[config.mk]
export PLATFORM = asap7
export DESIGN_NAME = mem_arbiter
export DESIGN_NICKNAME = d
export VERILOG_FILES = /design/src/rtl/mem_arb_pkg.sv /design/src/rtl/arb_prio.sv /design/src/rtl/mem_arbiter.sv
export SDC_FILE = /design/constraint.sdc
export NUM_CORES = 1
export LEC_CHECK = 0
export BUFFER_PORTS_ARGS = -buffer_cell BUFx4_ASAP7_75t_R
export CORE_MARGIN = 0.75
export CORE_UTILIZATION = 47
export CORNER = TC
export DETAILED_ROUTE_END_ITERATION = 8
export GPL_TIMING_DRIVEN = 0
export HOLD_SLACK_MARGIN = 2.0
export PLACE_DENSITY = 0.83
export SYNTH_ARGS = -nofsm -noshare
export SYNTH_HDL_FRONTEND = slang
export SYNTH_SLANG_ARGS = --single-unit
[constraint.sdc]
# times in ps, capacitances in fF
create_clock -name clk -period 285 [get_ports clk]
set_input_delay 42.75 -clock clk [delete_from_list [all_inputs] [get_ports clk]]
set_output_delay 42.75 -clock clk [all_outputs]
set_load 1 [all_outputs]
[src/rtl/mem_arb_pkg.sv]
// Shared types and constants for the fetch/data memory arbiter.
// Latency: none (types and constants only).
// Backpressure: none (types and constants only).
package mem_arb_pkg;

  // Arbiter FSM states
  typedef enum logic [1:0] {
    ST_IDLE   = 2'd0,
    ST_ACCESS = 2'd1,
    ST_WAIT   = 2'd2,
    ST_RESP   = 2'd3
  } arb_state_t;

  // Which requester owns the transaction in flight
  typedef enum logic {
    OWN_I = 1'b0,
    OWN_D = 1'b1
  } owner_t;

  // Legal parameter ranges, checked at elaboration
  localparam int LAT_MIN    = 1;
  localparam int LAT_MAX    = 4;
  localparam int STREAK_MIN = 1;
  localparam int STREAK_MAX = 15;

endpackage

[src/rtl/arb_prio.sv]
// Fetch/data pick logic with a data-streak counter that guarantees fetch progress.
// Latency: picks are combinational from the requests; streak updates on the grant edge.
// Backpressure: none; the loser simply keeps its request up until a later grant.
//
// Ports: clk, rst_n       clock, async active-low reset
//        i_req, d_req     current fetch / data requests
//        grant            high in the cycle a pick is committed (FSM idle with a request)
//        pick_d, pick_i   one-hot winner (both low when nobody requests)
module arb_prio
  import mem_arb_pkg::*;
#(
  parameter int MAX_STREAK = 3
) (
  input  logic clk,
  input  logic rst_n,
  input  logic i_req,
  input  logic d_req,
  input  logic grant,
  output logic pick_d,
  output logic pick_i
);

  if (MAX_STREAK < STREAK_MIN || MAX_STREAK > STREAK_MAX) begin : g_bad_streak
    $error("arb_prio: MAX_STREAK out of range");
  end

  localparam logic [3:0] STREAK_LIM = 4'(MAX_STREAK);

  logic [3:0] streak;
  logic       at_limit;

  assign at_limit = (streak == STREAK_LIM);

  // Data wins a tie unless fetch has already been passed over MAX_STREAK times
  assign pick_i = i_req & (~d_req | at_limit);
  assign pick_d = d_req & ~pick_i;

  // Only data grants that actually made fetch wait count toward the streak
  always_ff @(posedge clk or negedge rst_n) begin
    if (!rst_n) begin
      streak <= 4'd0;
    end else if (grant) begin
      if (pick_i) begin
        streak <= 4'd0;
      end else if (pick_d && i_req && !at_limit) begin
        streak <= streak + 4'd1;
      end
    end
  end

endmodule

[src/rtl/mem_arbiter.sv]
// Shares one single-port synchronous memory between fetch (read-only) and data (read/write).
// Latency: request sampled in idle cycle N -> m_en at N+1 -> ack pulse at N+1+LAT -> idle at N+2+LAT.
// Backpressure: requesters hold req until their ack; requests are only sampled while idle.
//
// Ports: clk, rst_n                    clock, async active-low reset
//        i_req/i_addr -> i_ack/i_rdata fetch port (rdata valid only with i_ack)
//        d_req/d_we/d_addr/d_wdata     data port request
//        d_ack/d_rdata                 data completion (rdata valid only with d_ack on reads)
//        m_en/m_we/m_addr/m_wdata      registered memory strobe and command
//        m_rdata                       memory read data, valid LAT cycles after m_en
//        busy                          high whenever a transaction is in flight
module mem_arbiter
  import mem_arb_pkg::*;
#(
  parameter int AW         = 7,
  parameter int DW         = 32,
  parameter int LAT        = 2,
  parameter int MAX_STREAK = 3
) (
  input  logic          clk,
  input  logic          rst_n,
  input  logic          i_req,
  input  logic [AW-1:0] i_addr,
  output logic          i_ack,
  output logic [DW-1:0] i_rdata,
  input  logic          d_req,
  input  logic          d_we,
  input  logic [AW-1:0] d_addr,
  input  logic [DW-1:0] d_wdata,
  output logic          d_ack,
  output logic [DW-1:0] d_rdata,
  output logic          m_en,
  output logic          m_we,
  output logic [AW-1:0] m_addr,
  output logic [DW-1:0] m_wdata,
  input  logic [DW-1:0] m_rdata,
  output logic          busy
);

  if (LAT < LAT_MIN || LAT > LAT_MAX) begin : g_bad_lat
    $error("mem_arbiter: LAT out of range");
  end

  // WAIT lasts LAT-1 cycles; the counter is loaded with LAT-2 and exits at zero
  localparam logic [2:0] WAIT_LOAD = 3'((LAT > 1) ? (LAT - 2) : 0);

  arb_state_t state;
  owner_t     owner;
  logic [2:0] wait_cnt;
  logic       grant;
  logic       pick_d;
  logic       pick_i;

  assign grant = (state == ST_IDLE) && (i_req || d_req);

  arb_prio #(
    .MAX_STREAK(MAX_STREAK)
  ) u_prio (
    .clk   (clk),
    .rst_n (rst_n),
    .i_req (i_req),
    .d_req (d_req),
    .grant (grant),
    .pick_d(pick_d),
    .pick_i(pick_i)
  );

  // Read data is a straight pass-through, exposed only to the port being acked
  assign i_rdata = i_ack ? m_rdata : '0;
  assign d_rdata = d_ack ? m_rdata : '0;

  always_ff @(posedge clk or negedge rst_n) begin
    if (!rst_n) begin
      state    <= ST_IDLE;
      owner    <= OWN_I;
      wait_cnt <= 3'd0;
      m_en     <= 1'b0;
      m_we     <= 1'b0;
      m_addr   <= '0;
      m_wdata  <= '0;
      i_ack    <= 1'b0;
      d_ack    <= 1'b0;
      busy     <= 1'b0;
    end else begin
      // Strobes are single-cycle pulses unless re-asserted below
      m_en  <= 1'b0;
      i_ack <= 1'b0;
      d_ack <= 1'b0;
      case (state)
        ST_IDLE: begin
          if (grant) begin
            owner  <= pick_d ? OWN_D : OWN_I;
            m_en   <= 1'b1;
            m_we   <= pick_d & d_we;
            m_addr <= pick_d ? d_addr : i_addr;
            // Fetch grants leave the last write data in place
            if (pick_d) begin
              m_wdata <= d_wdata;
            end
            busy  <= 1'b1;
            state <= ST_ACCESS;
          end
        end
        ST_ACCESS: begin
          if (LAT > 1) begin
            wait_cnt <= WAIT_LOAD;
            state    <= ST_WAIT;
          end else begin
            i_ack <= (owner == OWN_I);
            d_ack <= (owner == OWN_D);
            state <= ST_RESP;
          end
        end
        ST_WAIT: begin
          if (wait_cnt == 3'd0) begin
            i_ack <= (owner == OWN_I);
            d_ack <= (owner == OWN_D);
            state <= ST_RESP;
          end else begin
            wait_cnt <= wait_cnt - 3'd1;
          end
        end
        ST_RESP: begin
          busy  <= 1'b0;
          state <= ST_IDLE;
        end
        default: begin
          busy  <= 1'b0;
          state <= ST_IDLE;
        end
      endcase
    end
  end

endmodule

# Word level (Yosys, flattened, before mapping)
# Cells that the tools add are included.
# Widths: inputs -> output; s select.
dict set report totals {
  regBits 54
  inputBits 83
  out_inout_bits 108
  word_cells 62
}
dict set report classes {
  n_addsub 2
  n_eq_ne 7
  muxes 19
  bitwise_logic 7
  n_reduce_logical 16
}
# operator count
set ops {}
lappend ops {{$mux 32} 2}
lappend ops {{$reduce_and 2->1} 5}
lappend ops {{$mux 1} 8}
lappend ops {{$mux 4} 2}
lappend ops {{$pmux 2 s4} 1}
lappend ops {{$mux 7} 1}
lappend ops {{$ne 2x2->1 const B} 3}
lappend ops {{$pmux 3 s2} 1}
lappend ops {{$reduce_bool 2->1} 3}
lappend ops {{$add 4x1->4 const B} 1}
lappend ops {{$eq 2x2->1 const B} 2}
lappend ops {{$eq 4x2->1 const B} 1}
lappend ops {{$mux 2} 2}
lappend ops {{$and 1x1->1} 3}
lappend ops {{$logic_and 1x1->1} 3}
lappend ops {{$logic_not 3->1} 1}
lappend ops {{$mux 3} 1}
lappend ops {{$not 1->1} 3}
lappend ops {{$reduce_and 3->1} 1}
lappend ops {{$sub 3x1->3 const B} 1}
lappend ops {{$eq 2x1->1 const B} 1}
lappend ops {{$logic_not 2->1} 1}
lappend ops {{$pmux 1 s2} 1}
lappend ops {{$logic_not 1->1} 1}
lappend ops {{other kinds (2)} 2}

# Longest topological paths before layout
# Gate-level depths: netlist of run 1.
dict set report logic_depth {
  depth_word 9
  ltp_mapped 7
  depth_no_buf 4
}

# By module
# From an unflattened synthesis of run 1, not the netlist that was laid out.
dict set report hier_totals {
  hier_cells 330
  area_unflattened_um2 44.032
}
# mod instances cells_per_inst area_per_inst_um2 seq_area_each_um2
set by_module_without_submodules {}
lappend by_module_without_submodules {mem_arbiter 1 301 40.372 18.954}
lappend by_module_without_submodules {arb_prio 1 29 3.660 1.516}

# Worst setup path after synthesis of run 1
# No wires, ideal clock.
dict set report synth_timing {
  kind {reg-to-reg}
  start {register u_prio.streak[0]}
  end {register m_wdata[0]}
  setup_ps 18.8
  t_arrival_ps 198.9
  required_ps 266.2
  setup_slack_ps 67.3
  stages_incl_launch_ff 7
  path_buffers 2
  period_less_slack_ps 217.7
  path_cell_list {DFFASRHQNx1 > NOR2x1 > AO31x2 > BUFx12f > BUFx12f > NAND2x1 > OA21x2}
}
dict set report synth_between {
  elab_chain_len 6
}
# item line
set synth_rtl {}
lappend synth_rtl {{start, declared} arb_prio.sv:29} ;# logic [3:0] streak;
lappend synth_rtl {{start signal, assigned} arb_prio.sv:46} ;# streak <= streak + 4'd1;
lappend synth_rtl {{$eq 4x2->1} arb_prio.sv:32} ;# assign at_limit = (streak == STREAK_LIM);
lappend synth_rtl {{$or 1x1->1} arb_prio.sv:35} ;# assign pick_i = i_req & (~d_req | at_limit);
lappend synth_rtl {{$and 1x1->1} arb_prio.sv:35}
lappend synth_rtl {{$not 1->1} arb_prio.sv:36} ;# assign pick_d = d_req & ~pick_i;
lappend synth_rtl {{$and 1x1->1} arb_prio.sv:36}
lappend synth_rtl {{$reduce_and 3->1 (no source line)} n/a}
lappend synth_rtl {{end signal, assigned} mem_arbiter.sv:98} ;# m_wdata <= d_wdata;
lappend synth_rtl {{end, declared} mem_arbiter.sv:35} ;# output logic [DW-1:0] m_wdata,
# No other way between the ends.
# A chain may end at the register's enable or synchronous reset.

# Final worst setup path of run 1
dict set report layout_timing {
  start {register i_ack}
  end {output port i_rdata[4]}
}
dict set report layout_between {
  elab_chain_len 1
}
# item line
set layout_rtl {}
lappend layout_rtl {{start, declared} mem_arbiter.sv:24} ;# output logic i_ack,
lappend layout_rtl {{start signal, assigned} mem_arbiter.sv:109} ;# i_ack <= (owner == OWN_I);
lappend layout_rtl {{start signal, assigned} mem_arbiter.sv:116} ;# i_ack <= (owner == OWN_I);
lappend layout_rtl {{$mux 32} mem_arbiter.sv:69} ;# assign i_rdata = i_ack ? m_rdata : '0;
lappend layout_rtl {{end, declared} mem_arbiter.sv:25} ;# output logic [DW-1:0] i_rdata,
# No other way between the ends.

==> reports/results.tsv, run 1 <==
stage	metric	value	unit
floorplanning	die_height	11.17	µm
placement	dp.final_hpwl	869	µm
routing	drc_errors	0	
worst_setup_path	r2r-end	m_wdata[27]	
clock_tree	htree_levels	2	
layout	mostFrequentLayoutCells	188 x BUFx4, 73 x AND2x2, 55 x INVx1, 54 x DFFASRHQNx1, 54 x TIEHIx1	
placement	gp_congestion	0.5455	
timing	skew	6.224	ps
floorplanning	die-width	11.17	µm
worst_setup_path	cp.required	242	ps
timing	hold_viol_final	0	
layout	synthToLayoutAreaGrowth	59.05	%
placement	dpl-instance-area	67.52	µm²
routing	vias	3761	
floorplanning	dieArea	124.8	µm²
routing	postRouteAntennaNets	0	
layout	nNetsFinal	674	
routing	drt-pass1-iter-count	3	
global_route	first_global_vias	3711	
synthesis	synthSimpleGateAreaFrac	24.73	%
placement	port_buffers	188	
pwr	irDropWorstVdd	0.006747	V
floorplanning	row_count	35	
pwr	p_leak	66.02	nW
worst_setup_path	crit_arrival	234	ps
timing	fin_ws	8.748	ps
layout	layout_commonest_cell	BUFx4	
timing	finalSetupTns	0	ps
routing	wl_m3	499	µm
clock_tree	clkTransAtPathRegs	48	ps
synthesis	synth-compound-area-share	17.11	%
timing	setup_violations	0	
timing	worstMarginPinSlew	152.7	ps
min_path	hold_path.class	in -> reg	
clock_tree	cts-root-buf	BUFx2	
worst_setup_path	crit_start	i_ack	
clock_tree	clockBufferDepth	2	
timing	fmax	3620	MHz
routing	m2_length	347	µm
timing	min_period	276.3	ps
timing	slew-limit-headroom	52.27	%
synthesis	yosysWarnings	1	
routing	wl_per_cell	1.617	µm
worst_setup_path	crit_fanout	10	
clock_tree	cts_setup_buffers	0	
clock_tree	numCtsBuffers	5	
layout	fin_util	76.57	%
global_route	grt_overflow_total	0	
worst_setup_path	cp_top_family	buffers and inverters	
synthesis	netlist_instances	319	
layout	multi_input_comb_area	18.56	µm²
routing	wl_m4	133	µm
global_route	track_usage	10.44	%
synthesis	syn_area	43.97	µm²
timing	fin_crit_sh	96.93	%
floorplanning	io_pins	191	
routing	via_per_inst	5.690	
layout	fin_area	69.94	µm²
clock_tree	numClockSinks	54	
synthesis	ys_ff_latch	54	
synthesis	ys_seq_area_share	46.55	%
worst_setup_path	rr_startpoint	u_prio.streak[0]	
layout	layout.area.seq	20.47	µm²
routing	finalWirelength	1.069	mm
layout	drive_gt1_share	61.08	%
worst_setup_path	path_buf_inv	3	
pwr	powerDensity	18910	nW/µm²
layout	diodes	0	
worst_setup_path	crit_type	reg -> out	
worst_setup_path	cpPeakStageDelay	64	ps
global_route	grt_pass1_wl	1.698	mm
worst_setup_path	startpoint_type	register	
placement	post-place-ws	53.92	ps
flow_run	drv_cap	0	
worst_setup_path	slowest_stage	DFFASRHQNx1	
floorplanning	core	91.34	µm²
synthesis	synthAdderAreaFrac	0	%
worst_setup_path	crit_chain	INVx1 > BUFx2 > AND2x2 > BUFx4	
global_route	grt_max_degree	55	
synthesis	synth_comb_area_leader	simple AND/OR/NAND/NOR gates	
clock_tree	cts_tree	built	
worst_setup_path	r2r_slack	38	ps
timing	rsz0062_at_grt	yes	
status	status	finished clean	
routing	drt_iter0_markers	78	
synthesis	yosys.cell_types.count	28	
timing	finalMaxSlewViolations	0	
worst_setup_path	end_kind	output port	
layout	fillCellCount	479	
worst_setup_path	cp_num_cells	4	
floorplanning	initial_core_util	48.14	%
worst_setup_path	reg2regPathDepth	6	
clock_tree	clk_latency	59	ps
worst_setup_path	endpoint	i_rdata[4]	
synthesis	yosys.area_share.xor_xnor	0.3647	%
synthesis	avgSynthCellArea	0.1378	µm²
metrics by stage:
stage          cells  power, mW  hold slack (ps)
2_1_floorplan    372     0.8953            21.59
3_3_place_gp     630      1.219            61.23
3_5_place_dp     630      1.226            61.82
4_1_cts          638      1.320            2.982
5_1_grt          661      1.374            2.048
6_report         661      1.323            4.699
kinds of logic (layout without fill, tap and decap cells):
group	Yosys count	after routing
AOI/OAI and AO/OA	68	68
buffers and inverters	74	293
other	1	54
DFF	54	54
xor gates and xnor gates	1	1
and+or+nand+nor	121	121
area by class of cell:
| class | count | share of cell area [%] |
|---|---|---|
| clock inverters | 1 | 0.1042 |
| plain buffers | 18 | 3.544 |
| multi-input cells | 190 | 26.54 |
| flip-flops and latches | 54 | 29.27 |
| repair buffers | 212 | 29.94 |
| inverters | 56 | 3.544 |
| well taps | 70 | 2.918 |
| clock buffers | 6 | 0.7713 |
| tie cells | 54 | 3.377 |
worst min path at each step:
stage	endpoint	start	cells past startpoint
finish	m_wdata[4]	d_wdata[4]	2
global route	m_wdata[4]	d_wdata[4]	2
detailed placement	owner	owner	1
global placement	owner	owner	1
CTS	m_wdata[7]	d_wdata[7]	2
floorplan	busy	rst_n	0
layer usage:
layer  global-route usage, %  vias to the layer above  part of all wire, %
M7                         0                        -                    0
M6                         0                        0                    0
M5                     4.895                        0                  8.2
M4                     4.064                      122                   12
M3                     20.06                      286                   47
M2                     22.61                     1885                   32
M1                         -                     1468                    -
cell usage after synthesis (all sizes together):
cell / count / area, µm²
AND2: 73 / 6.386
AND3: 4 / 0.3499
AND4: 4 / 0.4082
AND5: 1 / 0.1166
AO21: 18 / 1.589
AO31: 2 / 0.4666
AO32: 1 / 0.1166
AOI211: 1 / 0.1750
BUF: 18 / 2.420
DFFASRHQN: 54 / 20.47
INV: 56 / 2.479
NAND2: 34 / 2.974
NAND3: 1 / 0.2916
NOR2: 1 / 0.08748
OA21: 34 / 3.470
OA211: 1 / 0.1166
OA22: 7 / 1.021
OA31: 1 / 0.2187
OAI21: 3 / 0.3499
OR2: 2 / 0.1750
OR3: 1 / 0.08748
TIEHI: 1 / 0.04374
XOR2: 1 / 0.1604
power by group:
part           total, mW  switching [mW]  internal (mW)
Sequential         0.421          0.0609          0.360
Clock              0.100          0.0687         0.0313
Combinational      0.802           0.302          0.500
flip-flops by register name (all words and copies together), names as in the netlist, 2 cells and up:
| name | count |
|---|---|
| wait_cnt | 3 |
| state | 2 |
| m_addr | 7 |
| u_prio.streak | 4 |
| m_wdata | 32 |
timing repair:
item | in CTS | in global routing
gates resized for setup | 0 | 4
endpoints found under the hold margin | 1 | 23
hold buffers | 1 | 23
endpoints found under the setup margin | 0 | 50
Power figures use the tool's default switching activity.
==> run 2, diff against run 1 <==
Settings changed: ABC_AREA set to 1, CORE_UTILIZATION 47 to 48, PLACE_DENSITY 0.83 to 0.95.
==> reports/results.tsv, run 2 <==
stage	metric	value	unit	change
timing	hold_viol_final	0		unchanged
clock_tree	clkTransAtPathRegs	53	ps	+6 ps
timing	finalSetupTns	0	ps	unchanged
flow_run	drv_cap	0		unchanged
routing	finalWirelength	1.314	mm	+23%
worst_setup_path	cp_top_family	buffers and inverters		
layout	nNetsFinal	772		+15%
floorplanning	initial_core_util	49.07	%	+0.93 points
synthesis	synth_comb_area_leader	simple AND/OR/NAND/NOR gates		
synthesis	syn_area	47.14	µm²	+7.2%
clock_tree	numCtsBuffers	5		unchanged
timing	slew-limit-headroom	53.42	%	+1.1 points
layout	mostFrequentLayoutCells	190 x BUFx4, 118 x INVx1, 74 x NOR2x1, 56 x BUFx2		
synthesis	ys.flop_type	DFFASRHQNx1		
floorplanning	io_pins	191		unchanged
clock_tree	htree_levels	2		unchanged
synthesis	yosysWarnings	1		unchanged
layout	drive_gt1_share	40.72	%	-20 points
worst_setup_path	cp.required	242	ps	about the same
floorplanning	die-width	11.41	µm	+2.1%
synthesis	yosysMostFrequentCell	INVx1		
pwr	irDropWorstVdd	0.005877	V	-13%
global_route	grt_pass1_wl	2.020	mm	+19%
routing	via_per_inst	5.627		-1.1%
pwr	powerDensity	18710	nW/µm²	-1.1%
placement	port_buffers	190		+1.1%
worst_setup_path	cpPeakStageDelay	62	ps	-2 ps
synthesis	synth-compound-area-share	16.49	%	-0.62 points
global_route	grt_max_degree	55		unchanged
synthesis	ys_ff_latch	54		unchanged
floorplanning	row_count	36		+2.9%
synthesis	synthArstFlopShare	100.0	%	unchanged
timing	whs	3.493	ps	-1.207 ps
routing	postRouteAntennaNets	0		unchanged
pwr	p_total	1.409	mW	+6.5%
layout	synthToLayoutAreaGrowth	59.73	%	
routing	drt-pass1-iter-count	4		+1
timing	setup_violations	0		unchanged
floorplanning	die_height	11.41	µm	+2.1%
synthesis	netlist_instances	391		+23%
floorplanning	core	96.05	µm²	+5.2%
worst_setup_path	startpoint_type	register		
routing	wl_per_cell	1.724	µm	+6.6%
placement	dp.final_hpwl	927.3	µm	+6.7%
clock_tree	cts-root-buf	BUFx2		
synthesis	yosys.cell_types.count	20		-29%
timing	rsz0062_at_grt	yes		
global_route	track_usage	11.63	%	+1.2 points
timing	finalMaxSlewViolations	0		unchanged
global_route	grt_overflow_total	0		unchanged
layout	reg_top3	m_wdata x32, m_addr x7, u_prio.streak x4		
synthesis	synth_top_area_share	43.43	%	-3.1 points
routing	drc_errors	0		unchanged
placement	dpl-instance-area	70.95	µm²	+5.1%
worst_setup_path	crit_fanout	10		unchanged
placement	gp_congestion	0.5518		+1.2%
layout	largest_register	m_wdata		
worst_setup_path	crit_arrival	235	ps	about the same
min_path	hold_path.class	in -> reg		
synthesis	ys_seq_area_share	43.43	%	-3.1 points
clock_tree	numClockSinks	54		unchanged
clock_tree	clk_latency	61	ps	+3 ps
timing	skew	8.584	ps	+2.361 ps
timing	worstMarginPinSlew	149.1	ps	-3.660 ps
status	status	finished clean		
timing	fin_crit_sh	97.29	%	+0.36 points
synthesis	synthAdderAreaFrac	0	%	unchanged
synthesis	yosys.area_share.xor_xnor	0.6805	%	+0.32 points
worst_setup_path	slowest_stage	DFFASRHQNx1		
layout	largest_reg_flops	32		unchanged
synthesis	yosysTopAreaCell	DFFASRHQNx1		
routing	vias	4288		+14%
synthesis	synth_area_leaders	DFFASRHQNx1 43%, NOR2x1 14%, INVx1 11%, OAI21x1 11%, NAND2x1 7.2%		
layout	fillCellCount	407		-15%
global_route	first_global_vias	4192		+13%
pwr	p_leak	62.16	nW	-5.8%
layout	diodes	0		unchanged
layout	fin_area	75.29	µm²	+7.7%
worst_setup_path	path_buf_inv	3		unchanged
synthesis	avgSynthCellArea	0.1206	µm²	-13%
clock_tree	cts_tree	built		
timing	min_period	277.3	ps	+1.016 ps
timing	fmax	3607	MHz	-0.37%
worst_setup_path	crit_chain	BUFx2 > BUFx3 > NOR2x1 > BUFx4		
worst_setup_path	crit_type	reg -> out		
synthesis	synthSimpleGateAreaFrac	24.90	%	+0.16 points
clock_tree	clockBufferDepth	2		unchanged
layout	layout_commonest_cell	BUFx4		
routing	drt_iter0_markers	31		-60%
synthesis	synthTopCellsByCount	118 x INVx1, 74 x NOR2x1, 54 x DFFASRHQNx1		
worst_setup_path	end_kind	output port		
floorplanning	dieArea	130.2	µm²	+4.3%
run 2: changes by cell type in the layout (fill, tap and decap cells not counted), moves of 25 or more:
cell	change
BUFx2	+25
OAI21x1	+41
OA21x2	-33
AND2x2	-60
INVx1	+63
NOR2x1	+73
run 2: per-stage QoR:
step,setup slack [ps],std cells,util (%)
floorplan,20.74,444,-
global placement,-2.177,706,73.86
detailed placement,-6.697,706,73.86
CTS,4.960,755,77.79
global route,-3.008,762,78.38
finish,7.732,762,78.38
run 2: tightest hold or removal path, cell delays in order:
cell	delay (ps)
BUFx4	23
AOI21x1	14
AOI21x1	10
run 2: routing by layer:
metal  up-vias  wire (µm)  global-route usage [%]
M7           -          0                       0
M6           0          0                       0
M5           0         45                   2.464
M4          57        211                   5.955
M3         395        652                   24.22
M2        2186        405                   24.09
M1        1650          -                       -
run 2: cells by family after synthesis:
logic type	count (synthesis)
xor+xnor	2
simple gates	132
buf+inv	135
compound gates	67
other cells	1
flops	54
run 2: what timing repair did:
| item | CTS | global route |
|---|---|---|
| setup endpoints to repair | 88 | 30 |
| gates cloned | 0 | 0 |
| pin swaps | 1 | 0 |
| setup buffers | 1 | 0 |
| endpoints found under the hold margin | 40 | 14 |
| resized for setup | 6 | 2 |
| hold buffers | 40 | 7 |
run 2: final cells by class:
cell class / instances / area (µm²) / area share (%)
repair buffers: 238 / 22.91 / 30.42
flip-flops and latches: 54 / 20.47 / 27.19
multi-input cells: 201 / 19.83 / 26.34
inverters: 118 / 5.161 / 6.855
tie cells: 54 / 2.362 / 3.137
well taps: 72 / 2.100 / 2.789
plain buffers: 17 / 1.779 / 2.363
clock buffers: 6 / 0.5395 / 0.7165
clock inverters: 2 / 0.1458 / 0.1936
run 2: where the power goes:
group	leakage, nW	internal (mW)	switching, mW	total [mW]
registers	9.13	0.359	0.0512	0.410
logic	52.3	0.454	0.440	0.894
clock network	0.733	0.0329	0.0728	0.106
total	62.2	0.845	0.564	1.41
run 2: worst paths after layout:
| check | cells past startpoint | startpoint | to | slack (ps) |
|---|---|---|---|---|
| setup / recovery | 4 | i_ack | i_rdata[27] | 8 |
| hold / removal | 3 | i_addr[4] | m_addr[4] | 3 |
| setup reg to reg | 6 | state[1] | m_addr[4] | 13 |
| hold reg to reg | 1 | owner | d_ack | 52 |
| max in group asynchronous | 2 | rst_n | m_addr[6] | 230 |
| min in group asynchronous | 2 | rst_n | m_addr[5] | 4 |
==> run 3, diff against run 2 <==
Settings changed: CORE_ASPECT_RATIO set to 1.2.
==> reports/results.tsv, run 3 (synthesis gave the netlist of run 2 again) <==
stage	metric	value	unit	change
status	status	finished with violations		
status	violations	setup timing		
placement	dp.final_hpwl	935.8	µm	+0.92%
placement	gp_congestion	0.5663		+2.6%
worst_setup_path	rr_startpoint	state[1]		
worst_setup_path	slowest_stage	DFFASRHQNx1		
worst_setup_path	cpPeakStageDelay	86	ps	+23 ps
worst_setup_path	endpoint	m_addr[2]		
clock_tree	htree_levels	2		unchanged
placement	place_inst	712		+0.85%
global_route	grt_pass1_wl	2.005	mm	-0.74%
routing	wl_per_cell	1.672	µm	-3.0%
clock_tree	numCtsBuffers	5		unchanged
pwr	p_total	1.430	mW	+1.5%
worst_setup_path	reg2regPathDepth	7		+1
worst_setup_path	end_kind	register		
global_route	grt_overflow_total	0		unchanged
layout	nNetsFinal	776		+0.52%
clock_tree	cts-root-buf	BUFx2		
worst_setup_path	r2r-end	m_addr[2]		
timing	setup_violations	1		+1
worst_setup_path	startpoint_type	register		
min_path	hold_path.class	in -> reg		
pwr	irDropWorstVdd	0.006002	V	+2.1%
flow_run	drv_cap	0		unchanged
layout	drive_gt1_share	41.07	%	+0.34 points
worst_setup_path	r2r_slack	-5	ps	-18 ps
worst_setup_path	crit_arrival	342	ps	+107 ps
timing	fin_ws	-5.030	ps	-12.76 ps
layout	mostFrequentLayoutCells	190 x BUFx4, 118 x INVx1, 74 x NOR2x1, 55 x BUFx2		
layout	reg_top3	m_wdata x32, m_addr x7, u_prio.streak x4		
worst_setup_path	crit_type	reg -> reg		
clock_tree	numClockSinks	54		unchanged
timing	fmax	3448	MHz	-4.4%
clock_tree	clk_latency	61	ps	about the same
routing	finalWirelength	1.291	mm	-1.8%
clock_tree	clkTransAtPathRegs	50	ps	-3 ps
timing	slew-limit-headroom	57.22	%	+3.8 points
worst_setup_path	crit_fanout	10		unchanged
global_route	track_usage	11.95	%	+0.32 points
pwr	p_leak	62.72	nW	+0.89%
routing	drt-pass1-iter-count	3		-1
routing	via_per_inst	5.566		-1.1%
timing	rsz0062_at_grt	yes		
layout	largest_register	m_wdata		
floorplanning	die-width	10.55	µm	-7.6%
timing	finalSetupTns	-5.030	ps	-5.030 ps
worst_setup_path	path_common_cell	BUFx2		
worst_setup_path	crit_chain	NAND2x1 > AO21x1 > BUFx2 > BUFx2 > AOI21x1 > AOI21x1 > BUFx2		
global_route	first_global_vias	4301		+2.6%
routing	drc_errors	0		unchanged
floorplanning	initial_core_util	49.64	%	+0.56 points
layout	largest_reg_flops	32		unchanged
pwr	powerDensity	18850	nW/µm²	+0.71%
layout	stdcell_count	772		+1.3%
floorplanning	dieArea	130.3	µm²	+0.10%
timing	fin_crit_sh	101.8	%	+4.5 points
layout	diodes	0		unchanged
layout	synthToLayoutAreaGrowth	61.00	%	
timing	worstMarginPinSlew	136.9	ps	-12.16 ps
floorplanning	die_height	12.36	µm	+8.3%
layout	layout_commonest_cell	BUFx4		
global_route	grt_max_degree	55		unchanged
floorplanning	core	94.96	µm²	-1.1%
clock_tree	clockBufferDepth	2		unchanged
timing	min_period	290.0	ps	+12.76 ps
routing	postRouteAntennaNets	0		unchanged
clock_tree	cts_tree	built		
worst_setup_path	cp.required	337	ps	+94 ps
routing	drt_iter0_markers	66		+110%
timing	skew	7.055	ps	-1.529 ps
timing	finalMaxSlewViolations	0		unchanged
placement	port_buffers	190		unchanged
worst_setup_path	crit_start	state[1]		
floorplanning	row_count	39		+8.3%
floorplanning	io_pins	191		unchanged
timing	hold_viol_final	0		unchanged
routing	vias	4297		+0.21%
run 3: cell types whose count changed in the layout (fill, tap and decap cells not counted), sizes merged:
cell	change
BUF	+4
run 3: layer usage:
layer  up-vias  wire, µm  global-route usage, %
M2        2207       373                  22.05
M4          72       190                  6.150
M7           -         0                      0
M1        1658         -                      -
M3         360       670                  26.32
M6           0         0                      0
M5           0        56                  3.722
run 3: how the worst min path moves through the flow:
stage | start | endpoint | cells after the start
detailed placement | wait_cnt[2] | wait_cnt[2] | 1
global placement | wait_cnt[2] | wait_cnt[2] | 1
global route | i_addr[4] | m_addr[4] | 3
finish | i_addr[4] | m_addr[4] | 3
floorplan | rst_n | busy | 0
CTS | i_addr[0] | m_addr[0] | 3
run 3: report_power, final:
part,internal [mW],switching [mW],total [mW]
sequential,0.359,0.0509,0.409
clock,0.0328,0.0724,0.105
combinational,0.469,0.446,0.916
run 3: area by class of cell:
class                           instances  area (µm²)
Buffer                                 17       1.837
Multi-Input combinational cell        201       19.83
Inverter                              118       5.161
Sequential cell                        54       20.47
Tie cell                               54       2.362
Tap cell                               78       2.274
Timing Repair Buffer                  242       23.27
Clock buffer                            6      0.5395
Clock inverter                          2      0.1458
Fill cell                             357       19.07
run 3: worst max-delay path: cells and delay by family (launching register included):
| kind | cells | cell delay (ps) |
|---|---|---|
| simple gates | 1 | 28 |
| compound gates | 3 | 60 |
| flops | 1 | 86 |
| buf+inv | 3 | 104 |
run 3: metrics by stage:
step                      worst slack [ps]  cell area [µm²]  hold slack [ps]  utilization [%]
after global routing                -7.808            75.89            2.299            79.92
final                               -5.030            75.89            4.410            79.92
after floorplan                      20.74            49.46            21.59                -
after detailed placement            -9.241            71.12            56.69            74.90
after global placement              -3.046            71.12            55.80            74.90
after CTS                           -3.819            75.00            2.138            78.98
run 3: timing repair:
action                                  4_1_cts  5_1_grt
hold buffers                                 42        4
hold endpoints to repair                     52        4
setup buffers                                 1        5
pin swaps                                     1        0
endpoints found under the setup margin       88       41
gates cloned                                  0        0
gates resized for setup                       3        7
